### config.mk
export PLATFORM = asap7
export DESIGN_NAME = key_search_ctrl
export DESIGN_NICKNAME = d
export VERILOG_FILES = /design/src/rtl/key_search_ctrl.sv
export SDC_FILE = /design/constraint.sdc
export NUM_CORES = 1
export LEC_CHECK = 0
export ABC_AREA = 0
export BUFFER_PORTS_ARGS = -buffer_cell BUFx4_ASAP7_75t_R
export CAP_MARGIN = 40
export CORE_MARGIN = 2.5
export CORE_UTILIZATION = 45
export CORNER = BC
export CTS_CLUSTER_DIAMETER = 40
export DETAILED_ROUTE_END_ITERATION = 12
export HOLD_SLACK_MARGIN = 15.0
export PLACE_DENSITY = 0.64
export SLEW_MARGIN = 20
export SYNTH_ARGS = -nofsm -noshare
export SYNTH_HDL_FRONTEND = slang
export SYNTH_SLANG_ARGS = --single-unit
### constraint.sdc
# times in ps, capacitances in fF
create_clock -name CLOCK_50 -period 290 [get_ports CLOCK_50]
set_input_delay 58 -clock CLOCK_50 [delete_from_list [all_inputs] [get_ports CLOCK_50]]
set_output_delay 58 -clock CLOCK_50 [all_outputs]
set_load 2 [all_outputs]
### src/rtl/key_search_ctrl.sv
// Brute-force key search sequencer: walks candidate keys, drives the
// decryption pipeline for each, and scans the decrypted message for
// printable plaintext (space or lowercase letters only).
module key_search_ctrl #(
  parameter int unsigned MSG_DEP   = 32,
  parameter logic [23:0] KEY_START = 24'h000000,
  parameter logic [23:0] KEY_MAX   = 24'h3FFFFF,
  localparam int unsigned AW       = (MSG_DEP > 1) ? $clog2(MSG_DEP) : 1
) (
  input  logic          CLOCK_50,
  input  logic          reset_n,
  input  logic          enable,
  input  logic          decrypt_done,
  input  logic [7:0]    msg_q,
  output logic          reset_pipeline,
  output logic          start_decrypt,
  output logic [23:0]   secret_key,
  output logic [AW-1:0] msg_address,
  output logic          busy,
  output logic          key_found,
  output logic          search_failed
);

  localparam logic [AW-1:0] LAST_ADDR = AW'(MSG_DEP - 1);
  localparam logic [7:0]    CH_SPACE  = 8'd32;
  localparam logic [7:0]    CH_LO     = 8'd97;
  localparam logic [7:0]    CH_HI     = 8'd122;

  typedef enum logic [3:0] {
    ST_IDLE,
    ST_RESET_PIPE,
    ST_START,
    ST_WAIT_DONE,
    ST_READ,
    ST_CHECK,
    ST_NEXT_KEY,
    ST_FOUND,
    ST_FAIL
  } state_t;

  state_t        state;
  state_t        state_nxt;
  logic [23:0]   key_nxt;
  logic [AW-1:0] addr_nxt;
  logic          byte_ok;

  // Plaintext character filter: space or a..z.
  always_comb begin
    byte_ok = (msg_q == CH_SPACE) || ((msg_q >= CH_LO) && (msg_q <= CH_HI));
  end

  // Next-state, next-key and next-address selection.
  always_comb begin
    state_nxt = state;
    key_nxt   = secret_key;
    addr_nxt  = msg_address;
    case (state)
      ST_IDLE: begin
        if (enable) begin
          key_nxt   = KEY_START;
          state_nxt = ST_RESET_PIPE;
        end
      end
      ST_RESET_PIPE: state_nxt = ST_START;
      ST_START:      state_nxt = ST_WAIT_DONE;
      ST_WAIT_DONE: begin
        if (decrypt_done) begin
          addr_nxt  = '0;
          state_nxt = ST_READ;
        end
      end
      ST_READ: state_nxt = ST_CHECK;
      ST_CHECK: begin
        if (!byte_ok) begin
          state_nxt = ST_NEXT_KEY;
        end else if (msg_address == LAST_ADDR) begin
          state_nxt = ST_FOUND;
        end else begin
          addr_nxt  = msg_address + AW'(1);
          state_nxt = ST_READ;
        end
      end
      ST_NEXT_KEY: begin
        // >= keeps the key from ever passing KEY_MAX even if misconfigured.
        if (secret_key >= KEY_MAX) begin
          state_nxt = ST_FAIL;
        end else begin
          key_nxt   = secret_key + 24'd1;
          state_nxt = ST_RESET_PIPE;
        end
      end
      ST_FOUND: state_nxt = ST_FOUND;
      ST_FAIL:  state_nxt = ST_FAIL;
      default:  state_nxt = ST_IDLE;
    endcase
  end

  // State, datapath and registered outputs decoded from the next state so
  // each output is high exactly while the FSM sits in the matching state.
  always_ff @(posedge CLOCK_50 or negedge reset_n) begin
    if (!reset_n) begin
      state          <= ST_IDLE;
      secret_key     <= KEY_START;
      msg_address    <= '0;
      reset_pipeline <= 1'b0;
      start_decrypt  <= 1'b0;
      busy           <= 1'b0;
      key_found      <= 1'b0;
      search_failed  <= 1'b0;
    end else begin
      state          <= state_nxt;
      secret_key     <= key_nxt;
      msg_address    <= addr_nxt;
      reset_pipeline <= (state_nxt == ST_RESET_PIPE);
      start_decrypt  <= (state_nxt == ST_START);
      busy           <= !((state_nxt == ST_IDLE) || (state_nxt == ST_FOUND) ||
                          (state_nxt == ST_FAIL));
      key_found      <= (state_nxt == ST_FOUND);
      search_failed  <= (state_nxt == ST_FAIL);
    end
  end

endmodule

==> results of run 1 <==
[flip-flops by register name (all words and copies together) (netlist names)]
signal	count
key_found	1
secret_key	24
search_failed	1
msg_address	5
busy	1
start_decrypt	1
state	3
reset_pipeline	1
[layout make-up]
type	count	share of cell area, %
clock buffer	8	2.31
sequential	37	35.8
tap	58	4.31
multi-input combinational	141	35.5
inverter	44	4.95
tie	37	4.13
timing repair buffer	51	13.1
[layer usage]
layer / GRT usage [%] / routed length [microns]
M5: 2.35 / 44
M7: 0 / 0
M2: 9.61 / 250
M4: 2.22 / 67
M6: 0 / 0
M3: 8.75 / 313
[power breakdown]
part | leakage (nW) | total (mW) | switching (mW) | internal, mW
clock network | 0.718 | 0.138 | 0.0639 | 0.0740
registers | 3.81 | 0.215 | 0.0385 | 0.177
logic | 15.3 | 0.338 | 0.179 | 0.159
total | 19.9 | 0.691 | 0.281 | 0.410
[final timing paths]
check	slack, ps	to	cells after the start
setup / recovery	17	busy	7
hold / removal	26	start_decrypt	1
setup reg to reg	17	busy	7
hold reg to reg	43	msg_address[4]	1
max in group asynchronous	244	secret_key[18]	1
min in group CLOCK_50	43	msg_address[4]	1
[logic make-up (layout without fill, tap and decap cells)]
family                    count (synthesis)  count (layout)  synth area share (%)
buffers and inverters                    55             103                  9.22
other                                     1              37                 0.142
xor gates and xnor gates                  1               1                 0.520
DFF                                      37              37                  45.5
AOI/OAI and AO/OA                        66              66                  21.8
and+or+nand+nor                          74              74                  22.8
[metrics by stage]
step / cell area, sq um / util, % / std cells / hold WS [ps] / power, mW
6_report: 39.2 / 61.0 / 376 / 26.2 / 0.691
5_1_grt: 39.2 / 61.0 / 376 / 24.0 / 0.720
4_1_cts: 39.2 / 61.0 / 376 / 27.2 / 0.697
3_5_place_dp: 38.3 / 59.6 / 368 / 42.2 / 0.560
3_3_place_gp: 38.3 / 59.6 / 368 / 41.7 / 0.561
2_1_floorplan: 32.4 / - / 270 / 39.1 / 0.489
[layout by cell type, fill, tap and decap left out, types with 7 or more instances in the layout]
cell         instances
OR2x2                7
NOR2x1              13
DFFASRHQNx1         37
TIEHIx1             37
AO21x1              36
AO32x1               7
AND3x1               8
INVx1               43
OR3x1               14
BUFx4               45
AND4x1              10
[worst reg2reg max path, stage delays in order (launching register included)]
cell         delay, ps
DFFASRHQNx1         54
OR5x1               42
OR5x1               53
OA21x2              31
AOI21x1             13
BUFx3               22
AO221x1             24
OA31x2              22
==> results.py, run 1 <==
metrics = {
    "outcome": {
        "status": "finished, final reports clean",
    },
    "grt": {
        "grt_pass1_wl_microns": 1080,
        "grt_max_degree": 38,
        "track_usage_pct": 4.68,
        "grt_pass1_vias": 2221,
        "grt_overflow": 0,
    },
    "drt": {
        "drt_wl_total_microns": 675,
        "drtAntennaViolNets": 0,
        "drc_errors": 0,
        "vias_per_cell": 6.39,
        "vias": 2404,
        "dr.first_iter.drc_count": 41,
        "wl_per_cell_microns": 1.80,
        "drt_first_pass_iters": 2,
    },
    "floorplanning": {
        "die_area_sq_um": 176,
        "core_area_sq_um": 64.3,
        "fp-row-count": 29,
        "start_util_pct": 48.0,
        "ios": 46,
        "die_w_microns": 13.3,
        "die_h_microns": 13.3,
    },
    "timing": {
        "drv_slew": 0,
        "fmax_ghz": 3.66,
        "layout_min_cycle_time_ps": 273,
        "setup_viol": 0,
        "period_share_pct": 94.3,
        "slew_headroom_pct": 77.2,
        "clock-skew-final_ps": 5.06,
        "fin_setup_tns_ps": 0,
        "rsz0062_at_grt": "false",
        "setup_ws_ps": 16.6,
        "hold_violations": 0,
        "worst_pin_slew_ps": 72.8,
    },
    "critical_path": {
        "cp-end-kind": "register",
        "critical_path.cell_chain": "OR5x1 > OR5x1 > OA21x2 > AOI21x1 > BUFx3 > AO221x1 > OA31x2",
        "max_stage_delay_ps": 54,
        "crit_top_cell": "OR5x1",
        "required_ps": 316,
        "cp_max_fo": 9,
        "cp_num_buf_inv": 1,
        "cp_slowest_cell": "DFFASRHQNx1",
        "r2r-start": "secret_key[1]",
        "cp_top_family": "simple AND/OR/NAND/NOR gates",
        "critPathLaunch": "secret_key[1]",
        "critPathLaunchType": "register",
        "crit_type": "register to register",
        "cp_data_arrival_time_ps": 300,
    },
    "synthesis": {
        "yosys.area.top_type_share_pct": 45.5,
        "yosysWarnings": 1,
        "synth_most_common_cell": "INVx1",
        "synthFlopType": "DFFASRHQNx1",
        "ys_seq_area_share_pct": 45.5,
        "syn_inst": 234,
        "synth_common_cells": "INVx1 (43), DFFASRHQNx1 (37), AO21x1 (36)",
        "syn_area_per_cell_sq_um": 0.132,
        "synth_area_leaders": "DFFASRHQNx1 (46%), AO21x1 (10%), INVx1 (6.1%)",
        "syn_area_sq_um": 30.8,
        "synthArstFlopShare_pct": 100,
        "synth_cell_types": 28,
        "ys_ff_latch": 37,
        "yosysTopAreaCell": "DFFASRHQNx1",
    },
    "layout": {
        "nets": 329,
        "multi_input_area_sq_um": 13.9,
        "nFillCells": 381,
        "seqCellArea_sq_um": 14.0,
        "num_antenna_cells": 0,
        "drive_above_1_share_pct": 25.8,
        "area_growth_pct": 27.2,
    },
    "pwr": {
        "p_leak_nw": 19.9,
        "pwr_density_cell_mw_per_mm2": 17600,
        "ir_worst_vdd_mv": 3.71,
    },
    "clocking": {
        "cts_max_level": 2,
        "cts_tree": "done",
        "clk_latency_ps": 40,
        "clock_sinks": 37,
        "cts_hold_buf": 0,
        "cts_made_buffers": 5,
        "ctsRootBufferMaster": "BUFx2",
        "clk_pin_slew_ps": 24,
        "clockBufferDepth": 2,
        "postCtsSetupBuffers": 0,
        "ctsResizeCount": 0,
    },
    "place": {
        "preCtsSetupSlack_ps": 19.5,
        "io_buffers": 45,
        "dp_hpwl_microns": 535,
        "gp_routability_congestion": 0.550,
    },
    "min_path": {
        "hold_class": "primary input to asynchronous set/reset pin",
    },
    "run": {
        "max-cap-violations": 0,
    },
}
Power figures use the tool's default switching activity.
==> inputs of run 2 (changes only) <==
--- a/config.mk
+++ b/config.mk
@@ -6,15 +6,16 @@
 export NUM_CORES = 1
 export LEC_CHECK = 0
 export ABC_AREA = 0
-export BUFFER_PORTS_ARGS = -buffer_cell BUFx4_ASAP7_75t_R
 export CAP_MARGIN = 40
 export CORE_MARGIN = 2.5
 export CORE_UTILIZATION = 45
 export CORNER = BC
+export CTS_BUF_LIST = BUFx2_ASAP7_75t_R BUFx4_ASAP7_75t_R BUFx8_ASAP7_75t_R
 export CTS_CLUSTER_DIAMETER = 40
 export DETAILED_ROUTE_END_ITERATION = 12
+export DONT_BUFFER_PORTS = 1
 export HOLD_SLACK_MARGIN = 15.0
-export PLACE_DENSITY = 0.64
+export PLACE_DENSITY = 0.58
 export SLEW_MARGIN = 20
 export SYNTH_ARGS = -nofsm -noshare
 export SYNTH_HDL_FRONTEND = slang
==> results.py, run 2 (synthesis gave the netlist of run 1 again) <==
metrics = {
    "timing": {
        "setup_ws_ps": 31.6,
        "clock-skew-final_ps": 4.48,
        "slew_headroom_pct": 59.4,
        "drv_slew": 0,
        "period_share_pct": 89.1,
        "rsz0062_at_grt": "false",
        "layout_min_cycle_time_ps": 258,
        "fin_setup_tns_ps": 0,
        "holdWs_ps": 32.5,
        "hold_violations": 0,
        "setup_viol": 0,
        "worst_pin_slew_ps": 130,
        "fmax_ghz": 3.87,
    },
    "layout": {
        "finalNonFillerCells": 329,
        "largest_reg_flops": 24,
        "nFillCells": 383,
        "area_growth_pct": 11.2,
        "layout_common_cells": "INVx1 (43), DFFASRHQNx1 (37), TIEHIx1 (37)",
        "regMostFlops": "secret_key",
        "nets": 283,
        "num_antenna_cells": 0,
        "drive_above_1_share_pct": 12.9,
        "reg.largest.list": "secret_key (24), msg_address (5), state (3)",
        "mostFrequentLayoutCell": "INVx1",
    },
    "grt": {
        "grt_overflow": 0,
        "track_usage_pct": 4.52,
        "grt_pass1_wl_microns": 1050,
        "grt_max_degree": 38,
        "grt_pass1_vias": 2080,
    },
    "place": {
        "io_buffers": 0,
        "preCtsSetupSlack_ps": 34.5,
        "dp_hpwl_microns": 509,
        "dpl.cell_count": 321,
        "gp_routability_congestion": 0.548,
    },
    "pwr": {
        "p_leak_nw": 15.2,
        "comb_power_share_pct": 47.0,
        "ir_worst_vdd_mv": 3.92,
        "p_sw_share_pct": 44.7,
        "switching_power_uw": 272,
        "internal_power_uw": 336,
        "p_clk_share_pct": 17.1,
        "pwr-share-seq_pct": 35.9,
        "pwr_density_cell_mw_per_mm2": 17700,
        "totalPowerFinal_uw": 608,
    },
    "drt": {
        "drt_first_pass_iters": 3,
        "vias_per_cell": 6.76,
        "wl_per_cell_microns": 2.01,
        "drc_errors": 0,
        "drt-m2-wl_microns": 241,
        "vias": 2223,
        "drt_wl_total_microns": 660,
        "drtAntennaViolNets": 0,
        "dr_wl_m4_microns": 70,
        "wl_m3_microns": 307,
        "dr.first_iter.drc_count": 73,
    },
    "clocking": {
        "cts_hold_buf": 1,
        "cts_max_level": 2,
        "ctsRootBufferMaster": "BUFx2",
        "ctsResizeCount": 0,
        "clockBufferDepth": 2,
        "clock_sinks": 37,
        "cts_made_buffers": 5,
        "postCtsSetupBuffers": 0,
        "clk_latency_ps": 39,
        "cts_tree": "done",
        "clk_pin_slew_ps": 24,
    },
    "critical_path": {
        "required_ps": 317,
        "cp_data_arrival_time_ps": 285,
        "crit_type": "register to register",
        "critPathLaunchType": "register",
        "cp_max_fo": 9,
        "cp-end-kind": "register",
    },
    "min_path": {
        "hold_class": "primary input to asynchronous set/reset pin",
    },
    "floorplanning": {
        "fp-row-count": 29,
        "die_w_microns": 13.3,
        "ios": 46,
        "start_util_pct": 48.0,
        "die_h_microns": 13.3,
        "core_area_sq_um": 64.3,
        "die_area_sq_um": 176,
    },
    "outcome": {
        "status": "finished, final reports clean",
    },
    "run": {
        "max-cap-violations": 0,
    },
}
run 2: changes by cell type in the layout (fill, tap and decap cells not counted):
cell	delta
BUFx8	+1
BUFx2	+1
BUFx6f	+1
BUFx12	-2
BUFx3	-3
BUFx4	-45
run 2: worst paths after layout:
kind	endpoint	depth (start not counted)	start	slack, ps
setup / recovery	secret_key[20]	7	secret_key[1]	32
hold / removal	busy	1	reset_n	33
setup reg to reg	secret_key[20]	7	secret_key[1]	32
hold reg to reg	msg_address[4]	1	msg_address[4]	43
max in group asynchronous	secret_key[13]	1	reset_n	224
min in group CLOCK_50	msg_address[4]	1	msg_address[4]	43
run 2: cell type report:
| class | instances | area, sq um | area share (%) |
|---|---|---|---|
| multi-input combinational | 141 | 13.9 | 40.6 |
| tap | 58 | 1.69 | 4.93 |
| sequential | 37 | 14.0 | 40.9 |
| timing repair buffer | 5 | 0.481 | 1.40 |
| tie | 37 | 1.62 | 4.72 |
| clock buffer | 7 | 0.612 | 1.79 |
| inverter | 44 | 1.94 | 5.66 |
run 2: per-layer routing:
metal / share of wire, % / up-vias / track usage, %
M7: 0 / - / 0
M6: 0 / 0 / 0
M5: 6.2 / 0 / 1.81
M4: 11 / 37 / 2.37
M3: 47 / 115 / 8.46
M2: 37 / 1229 / 9.48
M1: - / 842 / -
run 2: per-stage QoR:
| stage | utilization (%) | instance area [sq um] |
|---|---|---|
| CTS | 53.3 | 34.3 |
| finish | 53.3 | 34.3 |
| global route | 53.3 | 34.3 |
| global placement | 52.3 | 33.6 |
| floorplan | - | 32.4 |
| detailed placement | 52.3 | 33.6 |
run 2: power by group through the flow:
stage               Clock, mW  Combinational, mW  Sequential [mW]
global route            0.111              0.302            0.222
floorplan                   0              0.284            0.205
global placement            0              0.283            0.223
detailed placement          0              0.283            0.223
CTS                     0.106              0.288            0.218
finish                  0.104              0.286            0.218
run 2: worst max-delay path: stages (launching register included):
cell	delay [ps]
DFFASRHQNx1	54
OR5x1	42
OR5x1	38
BUFx3	21
OR5x1	38
OR3x1	27
NOR2x1	9
OA21x2	16
==> inputs of run 3 (changes only) <==
--- a/config.mk
+++ b/config.mk
@@ -8,14 +8,16 @@
 export ABC_AREA = 0
 export CAP_MARGIN = 40
 export CORE_MARGIN = 2.5
-export CORE_UTILIZATION = 45
+export CORE_UTILIZATION = 56
 export CORNER = BC
 export CTS_BUF_LIST = BUFx2_ASAP7_75t_R BUFx4_ASAP7_75t_R BUFx8_ASAP7_75t_R
 export CTS_CLUSTER_DIAMETER = 40
 export DETAILED_ROUTE_END_ITERATION = 12
 export DONT_BUFFER_PORTS = 1
+export GPL_TIMING_DRIVEN = 0
 export HOLD_SLACK_MARGIN = 15.0
-export PLACE_DENSITY = 0.58
+export MAX_ROUTING_LAYER = M5
+export PLACE_DENSITY = 0.7
 export SLEW_MARGIN = 20
 export SYNTH_ARGS = -nofsm -noshare
 export SYNTH_HDL_FRONTEND = slang
==> results.py, run 3 (synthesis gave the netlist of run 1 again) <==
metrics = {
    "pwr": {
        "p_clk_share_pct": 15.1,
        "pwr_density_cell_mw_per_mm2": 18100,
        "p_leak_nw": 15.8,
        "ir_worst_vdd_mv": 4.62,
        "p_sw_share_pct": 45.4,
        "comb_power_share_pct": 52.9,
        "pwr-share-seq_pct": 31.9,
        "internal_power_uw": 344,
        "switching_power_uw": 287,
    },
    "drt": {
        "dr.first_iter.drc_count": 76,
        "drt_wl_total_microns": 670,
        "drt-m2-wl_microns": 234,
        "drt_first_pass_iters": 4,
        "wl_m3_microns": 299,
        "dr_wl_m4_microns": 87,
        "wl_per_cell_microns": 2.01,
        "drtAntennaViolNets": 0,
        "vias": 2269,
        "vias_per_cell": 6.79,
        "drc_errors": 0,
    },
    "layout": {
        "layout_common_cells": "INVx1 (43), DFFASRHQNx1 (37), TIEHIx1 (37)",
        "num_antenna_cells": 0,
        "nets": 293,
        "area_growth_pct": 13.0,
        "finalNonFillerCells": 334,
        "reg.largest.list": "secret_key (24), msg_address (5), state (3)",
        "largest_reg_flops": 24,
        "mostFrequentLayoutCell": "INVx1",
        "regMostFlops": "secret_key",
        "drive_above_1_share_pct": 16.3,
        "nFillCells": 319,
    },
    "timing": {
        "period_share_pct": 95.3,
        "clock-skew-final_ps": 5.58,
        "layout_min_cycle_time_ps": 276,
        "fin_setup_tns_ps": 0,
        "rsz0062_at_grt": "false",
        "fmax_ghz": 3.62,
        "slew_headroom_pct": 62.5,
        "drv_slew": 0,
        "hold_violations": 0,
        "worst_pin_slew_ps": 120,
        "setup_viol": 0,
    },
    "floorplanning": {
        "ios": 46,
        "fp-row-count": 26,
        "start_util_pct": 59.8,
        "die_w_microns": 12.4,
        "core_area_sq_um": 51.6,
        "die_area_sq_um": 154,
        "die_h_microns": 12.4,
    },
    "place": {
        "io_buffers": 0,
        "gp_routability_congestion": 0.598,
        "dp_hpwl_microns": 520,
        "dpl.cell_count": 322,
    },
    "outcome": {
        "status": "finished, final reports clean",
    },
    "critical_path": {
        "cp_max_fo": 10,
        "required_ps": 317,
        "crit_type": "register to register",
        "cp-end-kind": "register",
        "critPathLaunchType": "register",
        "cp_data_arrival_time_ps": 304,
    },
    "clocking": {
        "clockBufferDepth": 2,
        "cts_made_buffers": 5,
        "cts_max_level": 2,
        "ctsRootBufferMaster": "BUFx2",
        "cts_tree": "done",
        "clk_pin_slew_ps": 29,
        "ctsResizeCount": 0,
        "clock_sinks": 37,
        "clk_latency_ps": 41,
    },
    "grt": {
        "grt_pass1_vias": 2067,
        "grt_pass1_wl_microns": 1030,
        "track_usage_pct": 6.85,
        "grt_max_degree": 38,
        "grt_overflow": 0,
    },
    "min_path": {
        "hold_class": "primary input to asynchronous set/reset pin",
    },
    "run": {
        "max-cap-violations": 0,
    },
}
## run 3: power groups by stage
stage | registers [mW] | clock network, mW | logic, mW
finish | 0.202 | 0.0954 | 0.334
detailed placement | 0.208 | 0 | 0.318
CTS | 0.202 | 0.0959 | 0.327
global route | 0.205 | 0.102 | 0.350
global placement | 0.208 | 0 | 0.316
floorplan | 0.205 | 0 | 0.284
## run 3: timing repair
| action | CTS | global route |
|---|---|---|
| hold endpoints to repair | 37 | 0 |
| setup buffers | 1 | 2 |
| hold buffers | 1 | 0 |
| pin swaps | 0 | 1 |
| setup endpoints to repair | 2 | 2 |
## run 3: layout make-up
| type | count | area (sq um) | area share (%) |
|---|---|---|---|
| well taps | 52 | 1.52 | 4.36 |
| clock buffers | 5 | 0.365 | 1.05 |
| plain buffers | 11 | 0.904 | 2.60 |
| inverters | 44 | 1.94 | 5.57 |
| multi-input cells | 141 | 13.9 | 39.9 |
| flip-flops and latches | 37 | 14.0 | 40.3 |
| tie cells | 37 | 1.62 | 4.65 |
| clock inverters | 3 | 0.204 | 0.586 |
| repair buffers | 4 | 0.335 | 0.963 |
## run 3: routing by layer
metal / GRT usage (%) / up-vias / part of all wire [%]
M1: - / 863 / -
M2: 11.1 / 1223 / 35
M3: 9.42 / 149 / 45
M4: 2.96 / 34 / 13
M5: 2.43 / 0 / 7.3
M6: - / 0 / 0
M7: - / - / 0
## run 3: worst paths after layout
kind                             endpoint  cells past startpoint            from  slack, ps
max                        secret_key[20]                      8   secret_key[1]         14
min                        secret_key[17]                      1         reset_n         34
max reg2reg                secret_key[20]                      8   secret_key[1]         14
min reg2reg                msg_address[4]                      1  msg_address[4]         41
max in group asynchronous   secret_key[9]                      1         reset_n        227
min in group CLOCK_50      msg_address[4]                      1  msg_address[4]         41
## run 3: per-stage QoR
| step | hold WS, ps | cell area (sq um) | util [%] | setup slack (ps) | power (mW) |
|---|---|---|---|---|---|
| after floorplan | 39.1 | 32.4 | - | 20.2 | 0.489 |
| after global placement | 40.7 | 33.9 | 65.8 | 2.31 | 0.524 |
| after detailed placement | 40.4 | 33.9 | 65.8 | 3.07 | 0.526 |
| after CTS | 36.4 | 34.6 | 67.2 | 5.33 | 0.625 |
| after global routing | 34.8 | 34.8 | 67.5 | 5.88 | 0.657 |
| final | 34.0 | 34.8 | 67.5 | 13.5 | 0.631 |
## run 3: critical path: stages, from the launching register on
cell	delay, ps
DFFASRHQNx1	55
OR5x1	43
OR5x1	35
BUFx3	21
OA21x2	28
AOI21x1	23
BUFx3	27
AO21x1	15
OA21x2	15
